Note: the PDK is modified. The flow below ran on ASAP7 with modified .lib files, in which the cells' delays, pin capacitances and power were randomly rescaled. The results are therefore not those of the original ASAP7. The other PDK files (.lef, .gds, wire RC) are unchanged.

`config.mk`:
```
export PLATFORM = asap7
export DESIGN_NAME = sim_harness_ctrl
export DESIGN_NICKNAME = d
export VERILOG_FILES = /design/src/rtl/sim_harness_ctrl.sv
export SDC_FILE = /design/constraint.sdc
export NUM_CORES = 1
export LEC_CHECK = 0
export ABC_AREA = 1
export BUFFER_PORTS_ARGS = -buffer_cell BUFx3_ASAP7_75t_R
export CAP_MARGIN = 20
export CORE_MARGIN = 1
export CORE_UTILIZATION = 44
export CORNER = TC
export CTS_BUF_LIST = BUFx8_ASAP7_75t_R
export DETAILED_ROUTE_END_ITERATION = 12
export GPL_TIMING_DRIVEN = 0
export PLACE_DENSITY = 0.7
export SLEW_MARGIN = 20
export SYNTH_ARGS = -nofsm -noshare
export SYNTH_HDL_FRONTEND = slang
export SYNTH_SLANG_ARGS = --single-unit
export TC_NLDM_LIB_FILES = /design/modified/asap7sc7p5t_AO_RVT_TT_nldm_211120.lib /design/modified/asap7sc7p5t_INVBUF_RVT_TT_nldm_220122.lib /design/modified/asap7sc7p5t_OA_RVT_TT_nldm_211120.lib /design/modified/asap7sc7p5t_SIMPLE_RVT_TT_nldm_211120.lib /design/modified/asap7sc7p5t_SEQ_RVT_TT_nldm_220123.lib
```
`constraint.sdc`:
```
# times in ps, capacitances in fF
create_clock -name clk -period 420 [get_ports clk]
set_input_delay 126 -clock clk [delete_from_list [all_inputs] [get_ports clk]]
set_output_delay 126 -clock clk [all_outputs]
set_load 1 [all_outputs]
```
`src/rtl/sim_harness_ctrl.sv`:
```
// Run controller for CPU simulation / bring-up: sequences CPU reset, counts run
// cycles, and ends the run on an exit-mailbox write, a cycle timeout or a fetch hang.
module sim_harness_ctrl #(
  parameter int unsigned           ADDR_WIDTH   = 16,
  parameter int unsigned           DATA_WIDTH   = 16,
  parameter int unsigned           CNT_WIDTH    = 32,
  parameter int unsigned           RESET_CYCLES = 2,
  parameter int unsigned           MAX_CYCLES   = 20,
  parameter int unsigned           HANG_CYCLES  = 8,
  parameter logic [ADDR_WIDTH-1:0] EXIT_ADDR    = 'hFFFE,
  parameter logic [ADDR_WIDTH-1:0] CONSOLE_ADDR = 'hFFFC
) (
  input  logic                  clk,
  input  logic                  rst,
  input  logic [ADDR_WIDTH-1:0] iaddr,
  input  logic [ADDR_WIDTH-1:0] waddr,
  input  logic [DATA_WIDTH-1:0] wdata,
  input  logic                  we,
  output logic                  cpu_rst,
  output logic                  running,
  output logic                  done,
  output logic [2:0]            status,
  output logic [DATA_WIDTH-1:0] exit_code,
  output logic [CNT_WIDTH-1:0]  cycle_count,
  output logic                  con_valid,
  output logic [7:0]            con_data
);

  localparam int unsigned RST_W = (RESET_CYCLES > 1) ? $clog2(RESET_CYCLES) : 1;
  localparam logic [RST_W-1:0]     RST_LAST   = RST_W'(RESET_CYCLES - 1);
  localparam logic [CNT_WIDTH-1:0] CNT_LAST   = CNT_WIDTH'(MAX_CYCLES - 1);
  localparam logic [CNT_WIDTH-1:0] HANG_LIM   = CNT_WIDTH'(HANG_CYCLES);
  localparam bit                   TIMEOUT_EN = (MAX_CYCLES != 0);
  localparam bit                   HANG_EN    = (HANG_CYCLES != 0);

  localparam logic [2:0] ST_NONE    = 3'd0;
  localparam logic [2:0] ST_PASS    = 3'd1;
  localparam logic [2:0] ST_FAIL    = 3'd2;
  localparam logic [2:0] ST_TIMEOUT = 3'd3;
  localparam logic [2:0] ST_HANG    = 3'd4;

  typedef enum logic [2:0] {
    S_RESET,
    S_RUN,
    S_PASS,
    S_FAIL,
    S_TIMEOUT,
    S_HANG
  } state_t;

  state_t                  state_q, state_d;
  logic [RST_W-1:0]        rst_cnt_q, rst_cnt_d;
  logic [CNT_WIDTH-1:0]    same_cnt_q, same_cnt_d;
  logic [ADDR_WIDTH-1:0]   prev_iaddr_q;
  logic                    prev_valid_q, prev_valid_d;

  logic                    cpu_rst_d, running_d, done_d, con_valid_d;
  logic [2:0]              status_d;
  logic [DATA_WIDTH-1:0]   exit_code_d;
  logic [CNT_WIDTH-1:0]    cycle_count_d;
  logic [7:0]              con_data_d;

  logic                    exit_hit, con_hit, iaddr_match, hang_hit, timeout_hit, finish;
  logic [CNT_WIDTH-1:0]    same_inc;

  assign exit_hit    = we && (waddr == EXIT_ADDR);
  assign con_hit     = we && (waddr == CONSOLE_ADDR);
  assign iaddr_match = prev_valid_q && (iaddr == prev_iaddr_q);
  assign same_inc    = same_cnt_q + CNT_WIDTH'(1);
  assign hang_hit    = HANG_EN && iaddr_match && (same_inc == HANG_LIM);
  assign timeout_hit = TIMEOUT_EN && (cycle_count == CNT_LAST);

  // Next-state and next-output logic; terminal states hold everything.
  always_comb begin
    state_d       = state_q;
    rst_cnt_d     = rst_cnt_q;
    same_cnt_d    = same_cnt_q;
    prev_valid_d  = prev_valid_q;
    cpu_rst_d     = cpu_rst;
    running_d     = running;
    done_d        = done;
    status_d      = status;
    exit_code_d   = exit_code;
    cycle_count_d = cycle_count;
    con_valid_d   = 1'b0;
    con_data_d    = con_data;
    finish        = 1'b0;

    case (state_q)
      S_RESET: begin
        rst_cnt_d = rst_cnt_q + RST_W'(1);
        if (rst_cnt_q == RST_LAST) begin
          state_d   = S_RUN;
          cpu_rst_d = 1'b0;
          running_d = 1'b1;
        end
      end
      S_RUN: begin
        cycle_count_d = cycle_count + CNT_WIDTH'(1);
        prev_valid_d  = 1'b1;
        same_cnt_d    = iaddr_match ? same_inc : '0;
        if (con_hit) begin
          con_valid_d = 1'b1;
          con_data_d  = wdata[7:0];
        end
        // Exit mailbox outranks hang, which outranks timeout.
        if (exit_hit) begin
          exit_code_d = wdata;
          finish      = 1'b1;
          if (wdata == '0) begin
            state_d  = S_PASS;
            status_d = ST_PASS;
          end else begin
            state_d  = S_FAIL;
            status_d = ST_FAIL;
          end
        end else if (hang_hit) begin
          finish   = 1'b1;
          state_d  = S_HANG;
          status_d = ST_HANG;
        end else if (timeout_hit) begin
          finish   = 1'b1;
          state_d  = S_TIMEOUT;
          status_d = ST_TIMEOUT;
        end
      end
      default: ;
    endcase

    if (finish) begin
      done_d    = 1'b1;
      running_d = 1'b0;
      cpu_rst_d = 1'b1;
    end
  end

  always_ff @(posedge clk) begin
    if (rst) begin
      state_q      <= S_RESET;
      rst_cnt_q    <= '0;
      same_cnt_q   <= '0;
      prev_valid_q <= 1'b0;
      prev_iaddr_q <= '0;
      cpu_rst      <= 1'b1;
      running      <= 1'b0;
      done         <= 1'b0;
      status       <= ST_NONE;
      exit_code    <= '0;
      cycle_count  <= '0;
      con_valid    <= 1'b0;
      con_data     <= '0;
    end else begin
      state_q      <= state_d;
      rst_cnt_q    <= rst_cnt_d;
      same_cnt_q   <= same_cnt_d;
      prev_valid_q <= prev_valid_d;
      prev_iaddr_q <= iaddr;
      cpu_rst      <= cpu_rst_d;
      running      <= running_d;
      done         <= done_d;
      status       <= status_d;
      exit_code    <= exit_code_d;
      cycle_count  <= cycle_count_d;
      con_valid    <= con_valid_d;
      con_data     <= con_data_d;
    end
  end

endmodule
```
`asap7_excerpts/config.mk`:
```
# Some lines of asap7/config.mk
# A value set with ?= is a default, which the design's own settings replace.
export DONT_USE_CELLS          = *x1p*_ASAP7* *xp*_ASAP7*
export DONT_USE_CELLS          += SDF* ICG*
export IO_PLACER_H             ?= M4
export IO_PLACER_V             ?= M5
export MIN_ROUTING_LAYER       ?= M2
export MIN_CLK_ROUTING_LAYER   ?= M4
export MAX_ROUTING_LAYER       ?= M7
```
`asap7_excerpts/tech.lef`:
```
# Some lines of asap7/lef/asap7_tech_1x_201209.lef
LAYER M1
  TYPE ROUTING ;
  DIRECTION VERTICAL ;
  PITCH 0.036 ;
  WIDTH 0.018 ;
END M1
LAYER M2
  TYPE ROUTING ;
  DIRECTION HORIZONTAL ;
  WIDTH 0.018 ;
  PITCH 0.045 0.036 ;
END M2
LAYER M3
  TYPE ROUTING ;
  DIRECTION VERTICAL ;
  PITCH 0.036 ;
  WIDTH 0.018 ;
END M3
LAYER M4
  TYPE ROUTING ;
  DIRECTION HORIZONTAL ;
  PITCH 0.048 ;
  WIDTH 0.024 ;
END M4
LAYER M5
  TYPE ROUTING ;
  DIRECTION VERTICAL ;
  PITCH 0.048 ;
  WIDTH 0.024 ;
END M5
LAYER M6
  TYPE ROUTING ;
  DIRECTION HORIZONTAL ;
  PITCH 0.064 ;
  WIDTH 0.032 ;
END M6
LAYER M7
  TYPE ROUTING ;
  DIRECTION VERTICAL ;
  PITCH 0.064 ;
  WIDTH 0.032 ;
  TYPE ROUTING ;
  DIRECTION VERTICAL ;
END M7
# Some lines of asap7/lef/asap7sc7p5t_28_R_1x_220121a.lef
SITE asap7sc7p5t
  CLASS CORE ;
  SIZE 0.054 BY 0.270 ;
END asap7sc7p5t
```
`asap7_excerpts/setRC.tcl`:
```
# Some lines of asap7/setRC.tcl
# Resistance in kohm and capacitance in fF, per um of wire. Final timing uses extracted values instead.
set_layer_rc -layer M2 -resistance 4.62311E-02 -capacitance 1.84542E-01
set_layer_rc -layer M3 -resistance 3.63251E-02 -capacitance 1.53955E-01
set_layer_rc -layer M4 -resistance 2.03083E-02 -capacitance 1.89434E-01
set_layer_rc -layer M5 -resistance 1.93005E-02 -capacitance 1.71593E-01
set_layer_rc -layer M6 -resistance 1.18619E-02 -capacitance 1.76146E-01
set_layer_rc -layer M7 -resistance 1.25311E-02 -capacitance 1.47030E-01
set_wire_rc -signal -resistance 3.23151E-02 -capacitance 1.73323E-01
set_wire_rc -clock -resistance 5.13971E-02 -capacitance 1.44549E-01
```
`asap7_excerpts/modified/cells.lib`:
```
/* Modified .lib (not the original ASAP7 values) */
/* Excerpt of the modified library that the flow read. It holds, for a selection of cell families,
   the type with the most total area after synthesis of the first run. Some cells of the worst setup
   path after layout of the first run are included. Delay tables are given for some arcs of that
   path, cut to the rows and columns near its slews and loads. Further tables are examples, with
   their first few index points only. Units and nominal conditions, the same in each file, are given
   once. Everything else is left out. */
/* /design/modified/asap7sc7p5t_AO_RVT_TT_nldm_211120.lib (modified) */
library (asap7sc7p5t_AO_RVT_TT_nldm_211120) {
  delay_model : table_lookup;
  capacitive_load_unit (1,ff);
  leakage_power_unit : "1pW";
  time_unit : "1ps";
  voltage_unit : "1V";
  nom_voltage : 0.7;
  lu_table_template (delay_template_7x7_x1) {
    variable_1 : input_net_transition;
    variable_2 : total_output_net_capacitance;
  }
  cell (AOI21x1_ASAP7_75t_R) {
    area : 0.11664;
    leakage_power () {
      value : 198.056;
    }
    pin (Y) {
      direction : output;
      function : "(!A1 * !B) + (!A2 * !B)";
      max_capacitance : 23.04;
      timing () {
        related_pin : "A2";
        timing_sense : negative_unate;
        timing_type : combinational;
        cell_rise (delay_template_7x7_x1) {
          index_1 ("10, 20, 40");
          index_2 ("0.36, 0.72, 1.44, 2.88, 5.76");
          values ( \
            "8.87835, 10.1135, 12.6052, 17.4841, 27.2128", \
            "10.8481, 12.2812, 14.9376, 19.851, 29.5754", \
            "13.6366, 15.3785, 18.5798, 24.2198, 34.2091" \
          );
        }
      }
    }
    pin (A1) {
      direction : input;
      capacitance : 0.823265;
      rise_capacitance : 0.813134;
      fall_capacitance : 0.823265;
    }
    pin (A2) {
      direction : input;
      capacitance : 0.712834;
      rise_capacitance : 0.712834;
      fall_capacitance : 0.712224;
    }
    pin (B) {
      direction : input;
      capacitance : 0.839434;
      rise_capacitance : 0.839434;
      fall_capacitance : 0.837976;
    }
  }
}
/* /design/modified/asap7sc7p5t_INVBUF_RVT_TT_nldm_220122.lib (modified) */
library (asap7sc7p5t_INVBUF_RVT_TT_nldm_211120) {
  lu_table_template (delay_template_7x7_x1) {
    variable_1 : input_net_transition;
    variable_2 : total_output_net_capacitance;
  }
  cell (BUFx2_ASAP7_75t_R) {
    area : 0.0729;
    leakage_power () {
      value : 125.512;
    }
    pin (Y) {
      direction : output;
      function : "A";
      max_capacitance : 92.16;
    }
    pin (A) {
      direction : input;
      capacitance : 0.464823;
      rise_capacitance : 0.464823;
      fall_capacitance : 0.46478;
    }
  }
  cell (BUFx6f_ASAP7_75t_R) {
    area : 0.1458;
    pin (Y) {
      direction : output;
      function : "A";
      max_capacitance : 184.32;
      timing () {
        related_pin : "A";
        timing_sense : positive_unate;
        timing_type : combinational;
        cell_rise (delay_template_7x7_x1) {
          index_1 ("10, 20, 40");
          index_2 ("2.88, 5.76, 11.52, 23.04");
          values ( \
            "20.6891, 23.7339, 29.0997, 39.1124", \
            "24.8541, 27.8866, 33.2301, 43.2339", \
            "31.135, 34.2603, 39.6625, 49.7163" \
          );
        }
      }
    }
    pin (A) {
      direction : input;
      capacitance : 1.0465;
      rise_capacitance : 1.04547;
      fall_capacitance : 1.0465;
    }
  }
  cell (INVx1_ASAP7_75t_R) {
    area : 0.04374;
    leakage_power () {
      value : 56.7863;
    }
    pin (Y) {
      direction : output;
      function : "!A";
      max_capacitance : 46.08;
      timing () {
        related_pin : "A";
        timing_sense : negative_unate;
        timing_type : combinational;
        cell_rise (delay_template_7x7_x1) {
          index_1 ("5, 10");
          index_2 ("0.72, 1.44, 2.88");
          values ( \
            "7.45972, 10.6286, 16.8215", \
            "9.39531, 12.5452, 18.6979" \
          );
        }
      }
    }
    pin (A) {
      direction : input;
      capacitance : 0.464946;
      rise_capacitance : 0.464946;
      fall_capacitance : 0.464735;
    }
  }
}
/* /design/modified/asap7sc7p5t_OA_RVT_TT_nldm_211120.lib (modified) */
library (asap7sc7p5t_OA_RVT_TT_nldm_211120) {
  lu_table_template (delay_template_7x7_x1) {
    variable_1 : input_net_transition;
    variable_2 : total_output_net_capacitance;
  }
  cell (OAI21x1_ASAP7_75t_R) {
    area : 0.11664;
    leakage_power () {
      value : 256.356;
    }
    pin (Y) {
      direction : output;
      function : "(!A1 * !A2) + (!B)";
      max_capacitance : 46.08;
      timing () {
        related_pin : "A2";
        timing_sense : negative_unate;
        timing_type : combinational;
        cell_fall (delay_template_7x7_x1) {
          index_1 ("20, 40, 80");
          index_2 ("1.44, 2.88");
          values ( \
            "16.3327, 21.6014", \
            "20.4924, 26.5904", \
            "26.3159, 33.9814" \
          );
        }
      }
    }
    pin (A1) {
      direction : input;
      capacitance : 0.94554;
      rise_capacitance : 0.94554;
      fall_capacitance : 0.932493;
    }
    pin (A2) {
      direction : input;
      capacitance : 0.809622;
      rise_capacitance : 0.809622;
      fall_capacitance : 0.809559;
    }
    pin (B) {
      direction : input;
      capacitance : 1.06309;
      rise_capacitance : 1.06127;
      fall_capacitance : 1.06309;
    }
  }
}
/* /design/modified/asap7sc7p5t_SIMPLE_RVT_TT_nldm_211120.lib (modified) */
library (asap7sc7p5t_SIMPLE_RVT_TT_nldm_211120) {
  lu_table_template (delay_template_7x7_x1) {
    variable_1 : input_net_transition;
    variable_2 : total_output_net_capacitance;
  }
  power_lut_template (power_template_7x7_x1) {
    variable_1 : input_transition_time;
    variable_2 : total_output_net_capacitance;
  }
  cell (AND2x2_ASAP7_75t_R) {
    area : 0.08748;
    leakage_power () {
      value : 199.215;
    }
    pin (Y) {
      direction : output;
      function : "(A * B)";
      max_capacitance : 92.16;
      timing () {
        related_pin : "A";
        timing_sense : positive_unate;
        timing_type : combinational;
        cell_rise (delay_template_7x7_x1) {
          index_1 ("5, 10, 20");
          index_2 ("1.44, 2.88, 5.76");
          values ( \
            "24.527, 29.0497, 36.9076", \
            "26.0559, 30.565, 38.4531", \
            "28.9697, 33.4711, 41.3391" \
          );
        }
      }
    }
    pin (A) {
      direction : input;
      capacitance : 0.488159;
      rise_capacitance : 0.488159;
      fall_capacitance : 0.474804;
    }
    pin (B) {
      direction : input;
      capacitance : 0.531585;
      rise_capacitance : 0.531285;
      fall_capacitance : 0.531585;
    }
  }
  cell (NAND2x1_ASAP7_75t_R) {
    area : 0.08748;
    leakage_power () {
      value : 89.4108;
    }
    pin (Y) {
      direction : output;
      function : "(!A) + (!B)";
      max_capacitance : 46.08;
      internal_power () {
        related_pin : "B";
        rise_power (power_template_7x7_x1) {
          index_1 ("5, 10");
          index_2 ("0.72, 1.44, 2.88");
          values ( \
            "0.164811, 0.171367, 0.176677", \
            "0.158327, 0.163464, 0.169405" \
          );
        }
      }
    }
    pin (A) {
      direction : input;
      capacitance : 0.802048;
      rise_capacitance : 0.802048;
      fall_capacitance : 0.772717;
    }
    pin (B) {
      direction : input;
      capacitance : 0.802168;
      rise_capacitance : 0.800963;
      fall_capacitance : 0.802168;
    }
  }
  cell (NAND3x1_ASAP7_75t_R) {
    area : 0.16038;
    pin (Y) {
      direction : output;
      function : "(!A) + (!B) + (!C)";
      max_capacitance : 46.08;
      timing () {
        related_pin : "B";
        timing_sense : negative_unate;
        timing_type : combinational;
        cell_rise (delay_template_7x7_x1) {
          index_1 ("20, 40");
          index_2 ("2.88, 5.76");
          values ( \
            "24.0741, 34.5775", \
            "30.8668, 41.4266" \
          );
        }
      }
    }
    pin (A) {
      direction : input;
      capacitance : 1.0478;
      rise_capacitance : 1.04692;
      fall_capacitance : 1.0478;
    }
    pin (B) {
      direction : input;
      capacitance : 1.02087;
      rise_capacitance : 1.02087;
      fall_capacitance : 0.977808;
    }
    pin (C) {
      direction : input;
      capacitance : 0.97848;
      rise_capacitance : 0.97848;
      fall_capacitance : 0.931354;
    }
  }
  cell (NOR2x1_ASAP7_75t_R) {
    area : 0.08748;
    leakage_power () {
      value : 89.4485;
    }
    pin (Y) {
      direction : output;
      function : "(!A * !B)";
      max_capacitance : 46.08;
      timing () {
        related_pin : "B";
        timing_sense : negative_unate;
        timing_type : combinational;
        cell_fall (delay_template_7x7_x1) {
          index_1 ("40, 80, 160");
          index_2 ("1.44, 2.88, 5.76");
          values ( \
            "17.4212, 23.3218, 32.3905", \
            "23.1048, 31.2429, 43.3453", \
            "31.0177, 42.0896, 58.8205" \
          );
        }
      }
      internal_power () {
        related_pin : "B";
        rise_power (power_template_7x7_x1) {
          index_1 ("5, 10, 20");
          index_2 ("0.72, 1.44");
          values ( \
            "0.16878, 0.172088", \
            "0.163429, 0.168519", \
            "0.159755, 0.162467" \
          );
        }
      }
    }
    pin (A) {
      direction : input;
      capacitance : 1.1015;
      rise_capacitance : 1.06012;
      fall_capacitance : 1.1015;
    }
    pin (B) {
      direction : input;
      capacitance : 1.1189;
      rise_capacitance : 1.1189;
      fall_capacitance : 1.11618;
    }
  }
  cell (OR3x1_ASAP7_75t_R) {
    area : 0.08748;
    leakage_power () {
      value : 154.107;
    }
    pin (Y) {
      direction : output;
      function : "(A) + (B) + (C)";
      max_capacitance : 46.08;
      timing () {
        related_pin : "A";
        timing_sense : positive_unate;
        timing_type : combinational;
        cell_rise (delay_template_7x7_x1) {
          index_1 ("5, 10, 20");
          index_2 ("0.72, 1.44");
          values ( \
            "12.6395, 15.5467", \
            "14.2314, 17.1332", \
            "16.9626, 19.8714" \
          );
        }
      }
    }
    pin (A) {
      direction : input;
      capacitance : 0.514613;
      rise_capacitance : 0.514613;
      fall_capacitance : 0.512788;
    }
    pin (B) {
      direction : input;
      capacitance : 0.481164;
      rise_capacitance : 0.471316;
      fall_capacitance : 0.481164;
    }
    pin (C) {
      direction : input;
      capacitance : 0.481413;
      rise_capacitance : 0.470647;
      fall_capacitance : 0.481413;
    }
  }
  cell (XNOR2x2_ASAP7_75t_R) {
    area : 0.16038;
    leakage_power () {
      value : 231.806;
    }
    pin (Y) {
      direction : output;
      function : "(A * B) + (!A * !B)";
      max_capacitance : 92.16;
      timing () {
        related_pin : "A";
        timing_sense : positive_unate;
        timing_type : combinational;
        when : "B";
        cell_rise (delay_template_7x7_x1) {
          index_1 ("5, 10, 20");
          index_2 ("1.44, 2.88");
          values ( \
            "24.3551, 28.4654", \
            "25.6392, 29.7489", \
            "28.1395, 32.2357" \
          );
        }
      }
    }
    pin (A) {
      direction : input;
      capacitance : 0.797577;
      rise_capacitance : 0.794082;
      fall_capacitance : 0.797577;
    }
    pin (B) {
      direction : input;
      capacitance : 0.771085;
      rise_capacitance : 0.771085;
      fall_capacitance : 0.685331;
    }
  }
}
/* /design/modified/asap7sc7p5t_SEQ_RVT_TT_nldm_220123.lib (modified) */
library (asap7sc7p5t_SEQ_RVT_TT_nldm_220123) {
  lu_table_template (delay_template_7x7) {
    variable_1 : input_net_transition;
    variable_2 : total_output_net_capacitance;
  }
  power_lut_template (passive_power_template_7x1) {
    variable_1 : input_transition_time;
  }
  cell (DFFHQNx1_ASAP7_75t_R) {
    area : 0.2916;
    leakage_power () {
      value : 356.092;
    }
    pin (QN) {
      direction : output;
      function : "IQN";
      max_capacitance : 46.08;
      timing () {
        related_pin : "CLK";
        timing_sense : non_unate;
        timing_type : rising_edge;
        cell_rise (delay_template_7x7) {
          index_1 ("10, 20");
          index_2 ("2.88, 5.76, 11.52");
          values ( \
            "62.6564, 76.2283, 100.336", \
            "65.9803, 79.5534, 103.661" \
          );
        }
      }
    }
    pin (CLK) {
      direction : input;
      capacitance : 0.394031;
      rise_capacitance : 0.393808;
      fall_capacitance : 0.394031;
      internal_power () {
        when : "(!D * !QN)";
        fall_power (passive_power_template_7x1) {
          index_1 ("5, 10");
          values ( \
            "0.401686, 0.399284" \
          );
        }
      }
    }
    pin (D) {
      direction : input;
      capacitance : 0.463822;
      rise_capacitance : 0.463822;
      fall_capacitance : 0.461236;
    }
    ff (IQN,IQNN) {
      clocked_on : "CLK";
      next_state : "!D";
    }
  }
}
```
# results with the modified .lib
# The excerpt's cells in the synthesized netlist of the first run
# synth_cell_usage
cell_type	count	area_um2
DFFHQNx1	116	33.826
NOR2x1	130	11.372
NAND2x1	114	9.973
INVx1	168	7.348
AOI21x1	56	6.532
NAND3x1	23	3.689
BUFx2	49	3.572
AND2x2	39	3.412
OAI21x1	25	2.916
OR3x1	24	2.100
XNOR2x2	7	1.123
BUFx6f	7	1.021
types not in the excerpt (23)	232	26.390
total	990	113.272

# Worst setup path after layout of the first run, arc by arc
# Extracted parasitics: loads include the wires, and delays are computed at the effective capacitance, not at the whole load.
# layout_launch
kind	flip-flop to flip-flop
launch_clock_arrival_ps	78.0
# layout_path_arcs
cell_type	arc	edge_in_out	input_wire_delay_ps	input_transition_ps	output_load_fF	cell_delay_ps
DFFHQNx1	CLK -> QN	rise -> rise	0.0	19.2	4.72	74.2
NOR2x1	A -> Y	rise -> fall	0.5	55.6	3.36	29.9
NAND3x1	B -> Y	fall -> rise	0.2	33.3	5.34	37.4
NOR2x1	B -> Y	rise -> fall	0.6	55.4	3.54	28.4
NAND2x1	B -> Y	fall -> rise	0.8	33.5	4.27	29.9
OAI21x1	A2 -> Y	rise -> fall	0.2	42.6	1.49	21.1
AOI21x1	A2 -> Y	fall -> rise	0.1	23.5	4.15	24.6
NAND2x2	B -> Y	rise -> fall	0.7	38.5	1.19	11.1
NOR2x1	A -> Y	fall -> rise	0.1	12.3	2.08	15.1
NAND3x2	C -> Y	rise -> fall	0.2	20.5	3.66	14.0
AOI21x1	A2 -> Y	fall -> rise	0.8	19.3	1.10	13.5
BUFx6f	A -> Y	rise -> rise	0.1	16.6	9.72	29.7
OA21x2	A1 -> Y	rise -> rise	1.1	24.6	0.54	30.1
# layout_capture
arrival_time_ps	442.3
required_time_ps	486.0
slack_ps	43.7

# results with the modified .lib
==> results.json, run 1 <==
{
  "end_kind": "flip-flop",
  "cp.arrival_ps": 442,
  "ir_drop_uv": 2346,
  "postRouteAntennaNets": 0,
  "critPathMaxFanout": 8,
  "yosys_warnings": 1,
  "num-nets-final": 1172,
  "die_w_um": 18.04,
  "syn_inst": 990,
  "htree_levels": 4,
  "ctsResizeCount": 0,
  "drt_iter0_markers": 152,
  "fin_crit_ps": 376.3,
  "fp.coreArea_sq_um": 254.6,
  "first_pass_iters": 4,
  "cts_setup_buffers": 0,
  "dp_hpwl_um": 1914,
  "r2r_cells": 12,
  "drv_slew": 0,
  "vias": 8398,
  "worst_pin_slew_ps": 93.89,
  "ys_ff_latch": 116,
  "clockBufferDepth": 2,
  "slew_headroom": 0.7066,
  "drc": 0,
  "wl_per_cell_um": 1.920,
  "final_cell_mix": "INVx1, NOR2x1, BUFx3, DFFHQNx1, NAND2x1",
  "area.growth.synth_to_final_pct": 17.45,
  "placed_cells": 1220,
  "stdcell_count": 1252,
  "crit_required_ps": 486,
  "min_path_type": "flip-flop to flip-flop",
  "clk_pin_slew_ps": 20,
  "clock_skew_ps": 6.573,
  "timing.final.hold_violations": 0,
  "via_per_inst": 6.708,
  "nFillCells": 1383,
  "die_h_um": 18.04,
  "grt_usage": 0.09058,
  "status": "complete, no violations",
  "fin_crit_sh": 0.8959,
  "clock-root-buffer": "BUFx8",
  "start_util": 0.4449,
  "synth.net_count": 1041,
  "grt_pass1_vias": 7784,
  "ys_seq_area_frac": 0.2986,
  "post-route-util": 0.5225,
  "num_rows": 59,
  "holdBufCountCts": 0,
  "routabilityCongestion": 0.5882,
  "grt-ovfl-total": 0,
  "ff_latch_area_sq_um": 33.83,
  "powerDensity_nw_per_um2": 5004,
  "drv_cap": 0,
  "critical_path_class": "flip-flop to flip-flop",
  "whs_path_depth": 1,
  "cts_buffers": 17,
  "grt_pass1_wl_um": 3796,
  "io_buffers": 112,
  "rsz0062_at_grt": "no",
  "grt_max_degree": 17,
  "pin_count": 114,
  "syn_avg_cell_area_sq_um": 0.1144,
  "fmax_ghz": 2.658,
  "final_common_cell": "INVx1",
  "drt-total-wl_um": 2404,
  "cts_tree": "built",
  "setup_viol": 0,
  "netlist_area_sq_um": 113.3,
  "multiInputGateArea_sq_um": 66.11,
  "dieArea_sq_um": 325.6,
  "drive_gt1_frac": 0.3078,
  "p_leak_nw": 164.4,
  "n_antenna_cell": 0,
  "clock_sinks": 116,
  "clk_latency_ps": 80,
  "start_kind": "flip-flop",
  "yosysUniqueCellTypes": 35
}
## layout make-up
class | count | area share
Multi-Input combinational cell | 631 | 0.4969
Inverter | 180 | 0.06071
Buffer | 63 | 0.03956
Clock inverter | 14 | 0.02542
Timing Repair Buffer | 112 | 0.07364
Tap cell | 118 | 0.02586
Clock buffer | 18 | 0.02367
Sequential cell | 116 | 0.2542
## registers in the layout, indices dropped and copies added, names as in the netlist
name	count
prev_valid_q	1
same_cnt_q	32
cycle_count	32
running	1
con_data	8
exit_code	16
cpu_rst	1
prev_iaddr_q	16
con_valid	1
rst_cnt_q	1
state_q	3
status	3
done	1
## synthesized netlist by cell type
cell type / instances / area (sq um)
AO32x1: 2 / 0.2333
NOR3x1: 10 / 1.604
XOR2x2: 6 / 0.9623
DFFHQNx1: 116 / 33.83
NAND3x2: 1 / 0.2916
XNOR2x2: 7 / 1.123
AO21x1: 33 / 2.887
OR3x1: 24 / 2.100
AOI21x1: 56 / 6.532
NAND2x2: 15 / 2.187
AND3x1: 30 / 2.624
OA21x2: 20 / 2.041
OA211x2: 23 / 2.683
NOR2x2: 12 / 1.750
AOI22x1: 8 / 1.166
AND4x1: 17 / 1.735
INVx2: 10 / 0.5832
AND5x1: 1 / 0.1166
BUFx6f: 7 / 1.021
INVx1: 168 / 7.348
NAND2x1: 114 / 9.973
INVx3: 2 / 0.1458
AND2x2: 39 / 3.412
BUFx2: 49 / 3.572
OR5x1: 6 / 0.6998
OR4x1: 13 / 1.327
NOR2x1: 130 / 11.37
AO31x2: 3 / 0.6998
NAND3x1: 23 / 3.689
AOI221x1: 2 / 0.4082
OAI21x1: 25 / 2.916
BUFx3: 5 / 0.4374
OR2x2: 4 / 0.3499
BUFx4f: 2 / 0.2333
AOI211x1: 7 / 1.225
## worst max-delay path: stages (launching register included)
cell and delay [ps]:
DFFHQNx1 74, NOR2x1 30, NAND3x1 37, NOR2x1 28
NAND2x1 30, OAI21x1 21, AOI21x1 25, NAND2x2 11
NOR2x1 15, NAND3x2 14, AOI21x1 14, BUFx6f 30
OA21x2 30
## power breakdown
| part | internal, mW | switching (mW) | total, mW | leakage [nW] |
|---|---|---|---|---|
| clock | 0.200 | 0.151 | 0.351 | 6.56 |
| sequential | 0.233 | 0.00396 | 0.237 | 39.6 |
| combinational | 0.0336 | 0.0445 | 0.0781 | 118 |
| total | 0.466 | 0.199 | 0.666 | 164 |
## final timing paths
| path | from | endpoint | slack [ps] |
|---|---|---|---|
| setup / recovery | same_cnt_q[4]$_SDFFE_PP0P_ | done$_SDFFE_PP0P_ | 44 |
| hold / removal | running$_SDFFE_PP0P_ | running$_SDFFE_PP0P_ | 50 |
| setup reg to reg | same_cnt_q[4]$_SDFFE_PP0P_ | done$_SDFFE_PP0P_ | 44 |
| hold reg to reg | running$_SDFFE_PP0P_ | running$_SDFFE_PP0P_ | 50 |
## layer usage
layer,vias up,GRT usage,wire [um]
M6,0,0,0
M4,75,0.03216,212
M2,4503,0.2040,951
M3,424,0.1868,1187
M1,3396,-,-
M7,-,0,0
M5,0,0.01719,53
## cell families (layout without fill, tap and decap cells)
| group | after synthesis | after routing | synth area share |
|---|---|---|---|
| compound gates | 179 | 179 | 0.1836 |
| xor+xnor | 13 | 13 | 0.01841 |
| buf+inv | 243 | 387 | 0.1178 |
| flops | 116 | 116 | 0.2986 |
| simple gates | 439 | 439 | 0.3816 |
## stage by stage
step	hold WS, ps	instance area (sq um)	TNS (ps)	power [mW]	setup WS (ps)
after floorplan	47.34	113.3	0	0.2955	35.76
after global placement	48.79	126.5	-43.59	0.3235	-9.724
after detailed placement	49.18	126.5	-44.62	0.3239	-8.925
after CTS	49.88	133.0	0	0.6684	47.36
after global routing	51.09	133.0	0	0.6834	29.68
final	49.82	133.0	0	0.6657	43.72
Power figures use the tool's default switching activity.
==> run 2: changes to the inputs <==
--- a/config.mk
+++ b/config.mk
@@ -8,13 +8,15 @@
 export ABC_AREA = 1
 export BUFFER_PORTS_ARGS = -buffer_cell BUFx3_ASAP7_75t_R
 export CAP_MARGIN = 20
+export CORE_ASPECT_RATIO = 0.5
 export CORE_MARGIN = 1
 export CORE_UTILIZATION = 44
 export CORNER = TC
 export CTS_BUF_LIST = BUFx8_ASAP7_75t_R
 export DETAILED_ROUTE_END_ITERATION = 12
+export GPL_ROUTABILITY_DRIVEN = 1
 export GPL_TIMING_DRIVEN = 0
-export PLACE_DENSITY = 0.7
+export PLACE_DENSITY = 0.65
 export SLEW_MARGIN = 20
 export SYNTH_ARGS = -nofsm -noshare
 export SYNTH_HDL_FRONTEND = slang
# results with the modified .lib
==> run 2 against run 1 <==
  * Routed wire length grew 3.5%
  * First-iteration DRC count shrank 24%
  * Clock power shrank 8.5%
  * Critical path depth is the same
  * Highest routed layer unchanged
==> results.json, run 2 (synthesized netlist as in run 1, its figures left out) <==
{
  "status": "complete, no violations",
  "vias": 8472,
  "wl_m3_um": 1184,
  "pin_count": 114,
  "cts_buffers": 17,
  "drc": 0,
  "stdcell_count": 1216,
  "design_area_sq_um": 130.8,
  "grt_pass1_wl_um": 3914,
  "worst_pin_slew_ps": 95.71,
  "drv_cap": 0,
  "clk_latency_ps": 80,
  "num_rows": 41,
  "min_path_type": "flip-flop to flip-flop",
  "power_frac_clock": 0.505,
  "slew_headroom": 0.7009,
  "seqPwrFrac": 0.372,
  "holdBufCountCts": 0,
  "top_layer": "M5",
  "wl_per_cell_um": 2.047,
  "crit_required_ps": 485,
  "combinationalPowerShare": 0.123,
  "setup_viol": 0,
  "drive_gt1_frac": 0.3078,
  "ir_drop_uv": 2727,
  "powerDensity_nw_per_um2": 4867,
  "grt_max_degree": 17,
  "htree_levels": 4,
  "power.switching_mw": 0.1842,
  "final_cell_mix": "INVx1, NOR2x1, BUFx3, DFFHQNx1, NAND2x1",
  "reg_top3": "cycle_count x32, same_cnt_q x32",
  "die_w_um": 24.69,
  "grt_usage": 0.09389,
  "fmax_ghz": 2.643,
  "worst_hold_slack_ps": 50.36,
  "clock_skew_ps": 5.929,
  "start_util": 0.4522,
  "worstSetupStartpoint": "same_cnt_q[4]$_SDFFE_PP0P_",
  "grt_pass1_vias": 8002,
  "rsz0062_at_grt": "no",
  "end_kind": "flip-flop",
  "critical_path_class": "flip-flop to flip-flop",
  "swShare": 0.2895,
  "postRouteAntennaNets": 0,
  "first_pass_iters": 3,
  "critPathMaxFanout": 8,
  "clockBufferDepth": 2,
  "drv_slew": 0,
  "dieArea_sq_um": 329.5,
  "nFillCells": 1390,
  "routabilityCongestion": 0.5800,
  "wl_m2_um": 1004,
  "cts_tree": "built",
  "fin_crit_ps": 378.3,
  "placed_cells": 1184,
  "die_h_um": 13.35,
  "timing.final.hold_violations": 0,
  "via_per_inst": 6.967,
  "internal-power_mw": 0.4520,
  "fin_crit_sh": 0.9008,
  "grt-ovfl-total": 0,
  "num-nets-final": 1172,
  "routed-wl-m4_um": 191,
  "place_area_sq_um": 125.5,
  "clk_pin_slew_ps": 19,
  "ctsResizeCount": 0,
  "p_leak_nw": 163.6,
  "cts_setup_buffers": 0,
  "drt_iter0_markers": 116,
  "clock-root-buffer": "BUFx8",
  "detailedPlace.worstSlack_ps": -25.27,
  "clock_sinks": 116,
  "io_buffers": 112,
  "drt-total-wl_um": 2489,
  "cp.arrival_ps": 443,
  "n_antenna_cell": 0,
  "r2r_slack_ps": 42,
  "area.growth.synth_to_final_pct": 15.43,
  "fp.coreArea_sq_um": 250.5,
  "setup_slack_ps": 41.68,
  "rr_startpoint": "same_cnt_q[4]$_SDFFE_PP0P_",
  "min-delay-start": "running$_SDFFE_PP0P_",
  "dp_hpwl_um": 2022,
  "post-route-util": 0.5220,
  "start_kind": "flip-flop",
  "final_common_cell": "INVx1"
}
==> run 2: stage by stage <==
stage | TNS (ps) | total power, mW
2_1_floorplan | 0 | 0.2955
3_3_place_gp | -329.0 | 0.3231
3_5_place_dp | -385.7 | 0.3240
4_1_cts | 0 | 0.6412
5_1_grt | 0 | 0.6570
6_report | 0 | 0.6363
==> run 2: routing by layer <==
layer	global-route usage	vias up
M2	0.2115	4562
M7	0	-
M5	0.03240	0
M6	0	0
M1	-	3396
M3	0.1843	399
M4	0.03105	115
==> run 2: layout make-up <==
class | count | area [sq um] | share of cell area
plain buffers | 63 | 5.263 | 0.04025
multi-input cells | 631 | 66.11 | 0.5056
clock inverters | 15 | 2.318 | 0.01773
repair buffers | 112 | 9.798 | 0.07493
inverters | 180 | 8.077 | 0.06178
flip-flops and latches | 116 | 33.83 | 0.2587
well taps | 82 | 2.391 | 0.01829
clock buffers | 17 | 2.974 | 0.02275
==> run 2: worst paths after layout <==
check | to | cells past startpoint
setup / recovery | done$_SDFFE_PP0P_ | 12
hold / removal | running$_SDFFE_PP0P_ | 1
setup reg to reg | done$_SDFFE_PP0P_ | 12
hold reg to reg | running$_SDFFE_PP0P_ | 1
==> run 2: power by group through the flow <==
stage	clock network [mW]	logic [mW]	registers, mW
final	0.321	0.0781	0.237
after detailed placement	0	0.0782	0.246
after floorplan	0	0.0501	0.245
after global routing	0.338	0.0818	0.237
after global placement	0	0.0773	0.246
after CTS	0.326	0.0783	0.237
==> run 2: critical path: stages (launching register included) <==
cell and delay (ps):
DFFHQNx1 73, NOR2x1 29, NAND3x1 37, NOR2x1 28, NAND2x1 29, OAI21x1 20, AOI21x1 25, NAND2x2 11
NOR2x1 16, NAND3x2 15, AOI21x1 14, BUFx6f 30, OA21x2 31
==> run 3: changes to the inputs <==
--- a/config.mk
+++ b/config.mk
@@ -5,18 +5,18 @@
 export SDC_FILE = /design/constraint.sdc
 export NUM_CORES = 1
 export LEC_CHECK = 0
-export ABC_AREA = 1
+export ABC_AREA = 0
 export BUFFER_PORTS_ARGS = -buffer_cell BUFx3_ASAP7_75t_R
 export CAP_MARGIN = 20
 export CORE_ASPECT_RATIO = 0.5
-export CORE_MARGIN = 1
+export CORE_MARGIN = 1.2
 export CORE_UTILIZATION = 44
 export CORNER = TC
 export CTS_BUF_LIST = BUFx8_ASAP7_75t_R
 export DETAILED_ROUTE_END_ITERATION = 12
 export GPL_ROUTABILITY_DRIVEN = 1
 export GPL_TIMING_DRIVEN = 0
-export PLACE_DENSITY = 0.65
+export PLACE_DENSITY = 0.66
 export SLEW_MARGIN = 20
 export SYNTH_ARGS = -nofsm -noshare
 export SYNTH_HDL_FRONTEND = slang
# results with the modified .lib
==> run 3 against run 2 <==
  * The flow now finishes with violations (setup timing)
  * Cell count is 19% lower
  * Non-clock buffer count is 34 higher
  * Critical path type unchanged
  * Largest power group unchanged
  * Critical path depth is 2 lower
  * Via count is 15% lower
  * Design area is 14% lower
==> results.json, run 3 <==
{
  "r2r_slack_ps": -20,
  "final_common_cell": "BUFx3",
  "crit_required_ps": 482,
  "fp.coreArea_sq_um": 203.4,
  "yosysTopAreaCell": "DFFHQNx1",
  "drt-total-wl_um": 2099,
  "slowest_stage": "OR5x1",
  "clock_skew_ps": 5.156,
  "ys_seq_area_frac": 0.3680,
  "ys_ff_latch": 116,
  "first_pass_iters": 4,
  "swShare": 0.2719,
  "setup_viol": 6,
  "num-nets-final": 951,
  "netlist_area_sq_um": 91.93,
  "power.switching_mw": 0.1926,
  "yosysMostFrequentCell": "DFFHQNx1",
  "placed_cells": 925,
  "reg_top3": "cycle_count x32, same_cnt_q x32",
  "pin_count": 114,
  "fin_crit_sh": 1.047,
  "rr_startpoint": "same_cnt_q[4]$_SDFFE_PP0P_",
  "drive_gt1_frac": 0.4507,
  "async_flop_share": 0,
  "grt_pass1_vias": 6677,
  "worst_hold_slack_ps": 50.02,
  "start_kind": "flip-flop",
  "violations": "setup timing",
  "die_h_um": 12.62,
  "grt_usage": 0.08860,
  "wl_per_cell_um": 2.129,
  "end_kind": "flip-flop",
  "syn_inst": 739,
  "cts_buffers": 17,
  "die_w_um": 22.84,
  "r2r_cells": 10,
  "slew_headroom": 0.7197,
  "yosysUniqueCellTypes": 41,
  "postRouteAntennaNets": 0,
  "vias": 7162,
  "min-delay-start": "done$_SDFFE_PP0P_",
  "worst_pin_slew_ps": 89.70,
  "routabilityCongestion": 0.5539,
  "grt-ovfl-total": 0,
  "start_util": 0.4520,
  "synth.net_count": 790,
  "combinationalPowerShare": 0.183,
  "setup_slack_ps": -19.80,
  "clk_pin_slew_ps": 18,
  "min_path_type": "flip-flop to flip-flop",
  "area.growth.synth_to_final_pct": 21.87,
  "critPathMaxFanout": 7,
  "clock_sinks": 116,
  "rr_endpoint": "state_q[0]$_SDFFE_PP0P_",
  "rsz0062_at_grt": "yes",
  "synth-main-ff-cell": "DFFHQNx1",
  "stdcell_count": 986,
  "ir_drop_uv": 2231,
  "critical_path_class": "flip-flop to flip-flop",
  "internal-power_mw": 0.5157,
  "synthTopCellsByArea": "DFFHQNx1, OR3x1, XNOR2x2, BUFx2, INVx1",
  "timing.final.hold_violations": 0,
  "drv_cap": 0,
  "num_rows": 37,
  "post-route-util": 0.5509,
  "holdPathEnd": "done$_SDFFE_PP0P_",
  "crit_top_cell": "OR4x1",
  "drt_iter0_markers": 167,
  "drc": 0,
  "synthTopCellsByCount": "DFFHQNx1, INVx1, BUFx2, OR3x1",
  "yosys_warnings": 1,
  "status": "finished, violations left",
  "fmax_ghz": 2.274,
  "power.total_mw": 0.7085,
  "synth.top_cell.area_share": 0.3680,
  "crit_chain": "OR5x1, OR3x2, OR4x1, BUFx6f, OR4x1, AO21x1, OR5x1, OR4x1, AO221x1, OAI22x1",
  "clk_latency_ps": 79,
  "whs_path_depth": 1,
  "seqPwrFrac": 0.346,
  "final_cell_mix": "BUFx3, DFFHQNx1, INVx1, OR3x1, BUFx2",
  "cts_tree": "built",
  "clock-root-buffer": "BUFx8",
  "clockBufferDepth": 2,
  "drv_slew": 0,
  "nFillCells": 1080,
  "grt_pass1_wl_um": 3331,
  "via_per_inst": 7.264,
  "dp_hpwl_um": 1570,
  "syn_avg_cell_area_sq_um": 0.1244,
  "power_frac_clock": 0.472,
  "dieArea_sq_um": 288.3,
  "n_antenna_cell": 0,
  "powerDensity_nw_per_um2": 6324,
  "grt_max_degree": 17,
  "holdBufCountCts": 0,
  "p_leak_nw": 159.5,
  "io_buffers": 112,
  "crit_path_max_incr_delay_ps": 57,
  "fin_crit_ps": 439.8,
  "cp.arrival_ps": 502,
  "htree_levels": 4
}
run 3: changes by cell type after synthesis, moves of 15 or more:
| cell | change |
|---|---|
| OR3x1 | +31 |
| XNOR2x2 | +22 |
| NAND3x1 | -21 |
| NAND2x1 | -76 |
| OR4x1 | +16 |
| AOI21x1 | -46 |
| INVx1 | -80 |
| NOR2x1 | -89 |
| OR2x2 | +15 |
| NAND2x2 | -15 |
run 3: how the worst max path moves through the flow:
stage,cells after the start,end,start,slack [ps]
global route,10,state_q[0]$_SDFFE_PP0P_,same_cnt_q[4]$_SDFFE_PP0P_,-32
finish,10,state_q[0]$_SDFFE_PP0P_,same_cnt_q[4]$_SDFFE_PP0P_,-20
CTS,11,state_q[0]$_SDFFE_PP0P_,same_cnt_q[3]$_SDFFE_PP0P_,-36
detailed placement,11,status[0]$_SDFFE_PP0P_,iaddr[15],-90
global placement,11,status[0]$_SDFFE_PP0P_,iaddr[15],-90
floorplan,10,status[0]$_SDFFE_PP0P_,iaddr[9],-42
run 3: per-layer routing:
layer	vias to the layer above	wire length [um]	GRT usage	part of all wire
M7	-	0	0	0
M6	0	0	0	0
M5	0	67	0.02356	0.032
M4	92	169	0.02978	0.081
M3	393	976	0.1721	0.46
M2	3843	886	0.2062	0.42
M1	2834	-	-	-
run 3: layout make-up:
cell class	count	area, sq um	share of cell area
Timing Repair Buffer	148	13.09	0.1169
Multi-Input combinational cell	467	49.27	0.4397
Tap cell	74	2.158	0.01926
Inverter	89	3.907	0.03488
Sequential cell	116	33.84	0.3021
Clock buffer	21	3.674	0.03280
Buffer	61	5.278	0.04711
Clock inverter	10	0.8165	0.007288
run 3: cells by family after synthesis:
logic type / share of synthesized area
and+or+nand+nor: 0.3064
buffers and inverters: 0.1025
AOI/OAI and AO/OA: 0.1673
DFF: 0.3680
xor gates and xnor gates: 0.05583
run 3: repair_timing:
item,CTS,global route
pin swaps,13,17
endpoints found under the setup margin,10,10
setup buffers,20,16
resized for setup,5,4
run 3: per-stage QoR:
| step | instance area, sq um | setup WS [ps] | setup TNS [ps] |
|---|---|---|---|
| 6_report | 112.0 | -19.80 | -65.05 |
| 5_1_grt | 112.0 | -32.01 | -148.1 |
| 4_1_cts | 111.2 | -36.11 | -173.9 |
| 3_5_place_dp | 104.3 | -89.86 | -1863 |
| 3_3_place_gp | 104.3 | -90.05 | -1809 |
| 2_1_floorplan | 92.39 | -41.51 | -217.7 |
run 3: worst max-delay path: cells and delay by family (launching register included):
family | cells | cell delay [ps]
and+or+nand+nor | 6 | 272
AOI/OAI and AO/OA | 3 | 66
DFF | 1 | 56
buffers and inverters | 1 | 27
run 3: power by group through the flow:
stage / sequential (mW) / combinational (mW) / clock, mW
6_report: 0.245 / 0.129 / 0.334
5_1_grt: 0.245 / 0.136 / 0.350
4_1_cts: 0.245 / 0.129 / 0.339
3_5_place_dp: 0.254 / 0.127 / 0
3_3_place_gp: 0.254 / 0.127 / 0
2_1_floorplan: 0.253 / 0.0881 / 0
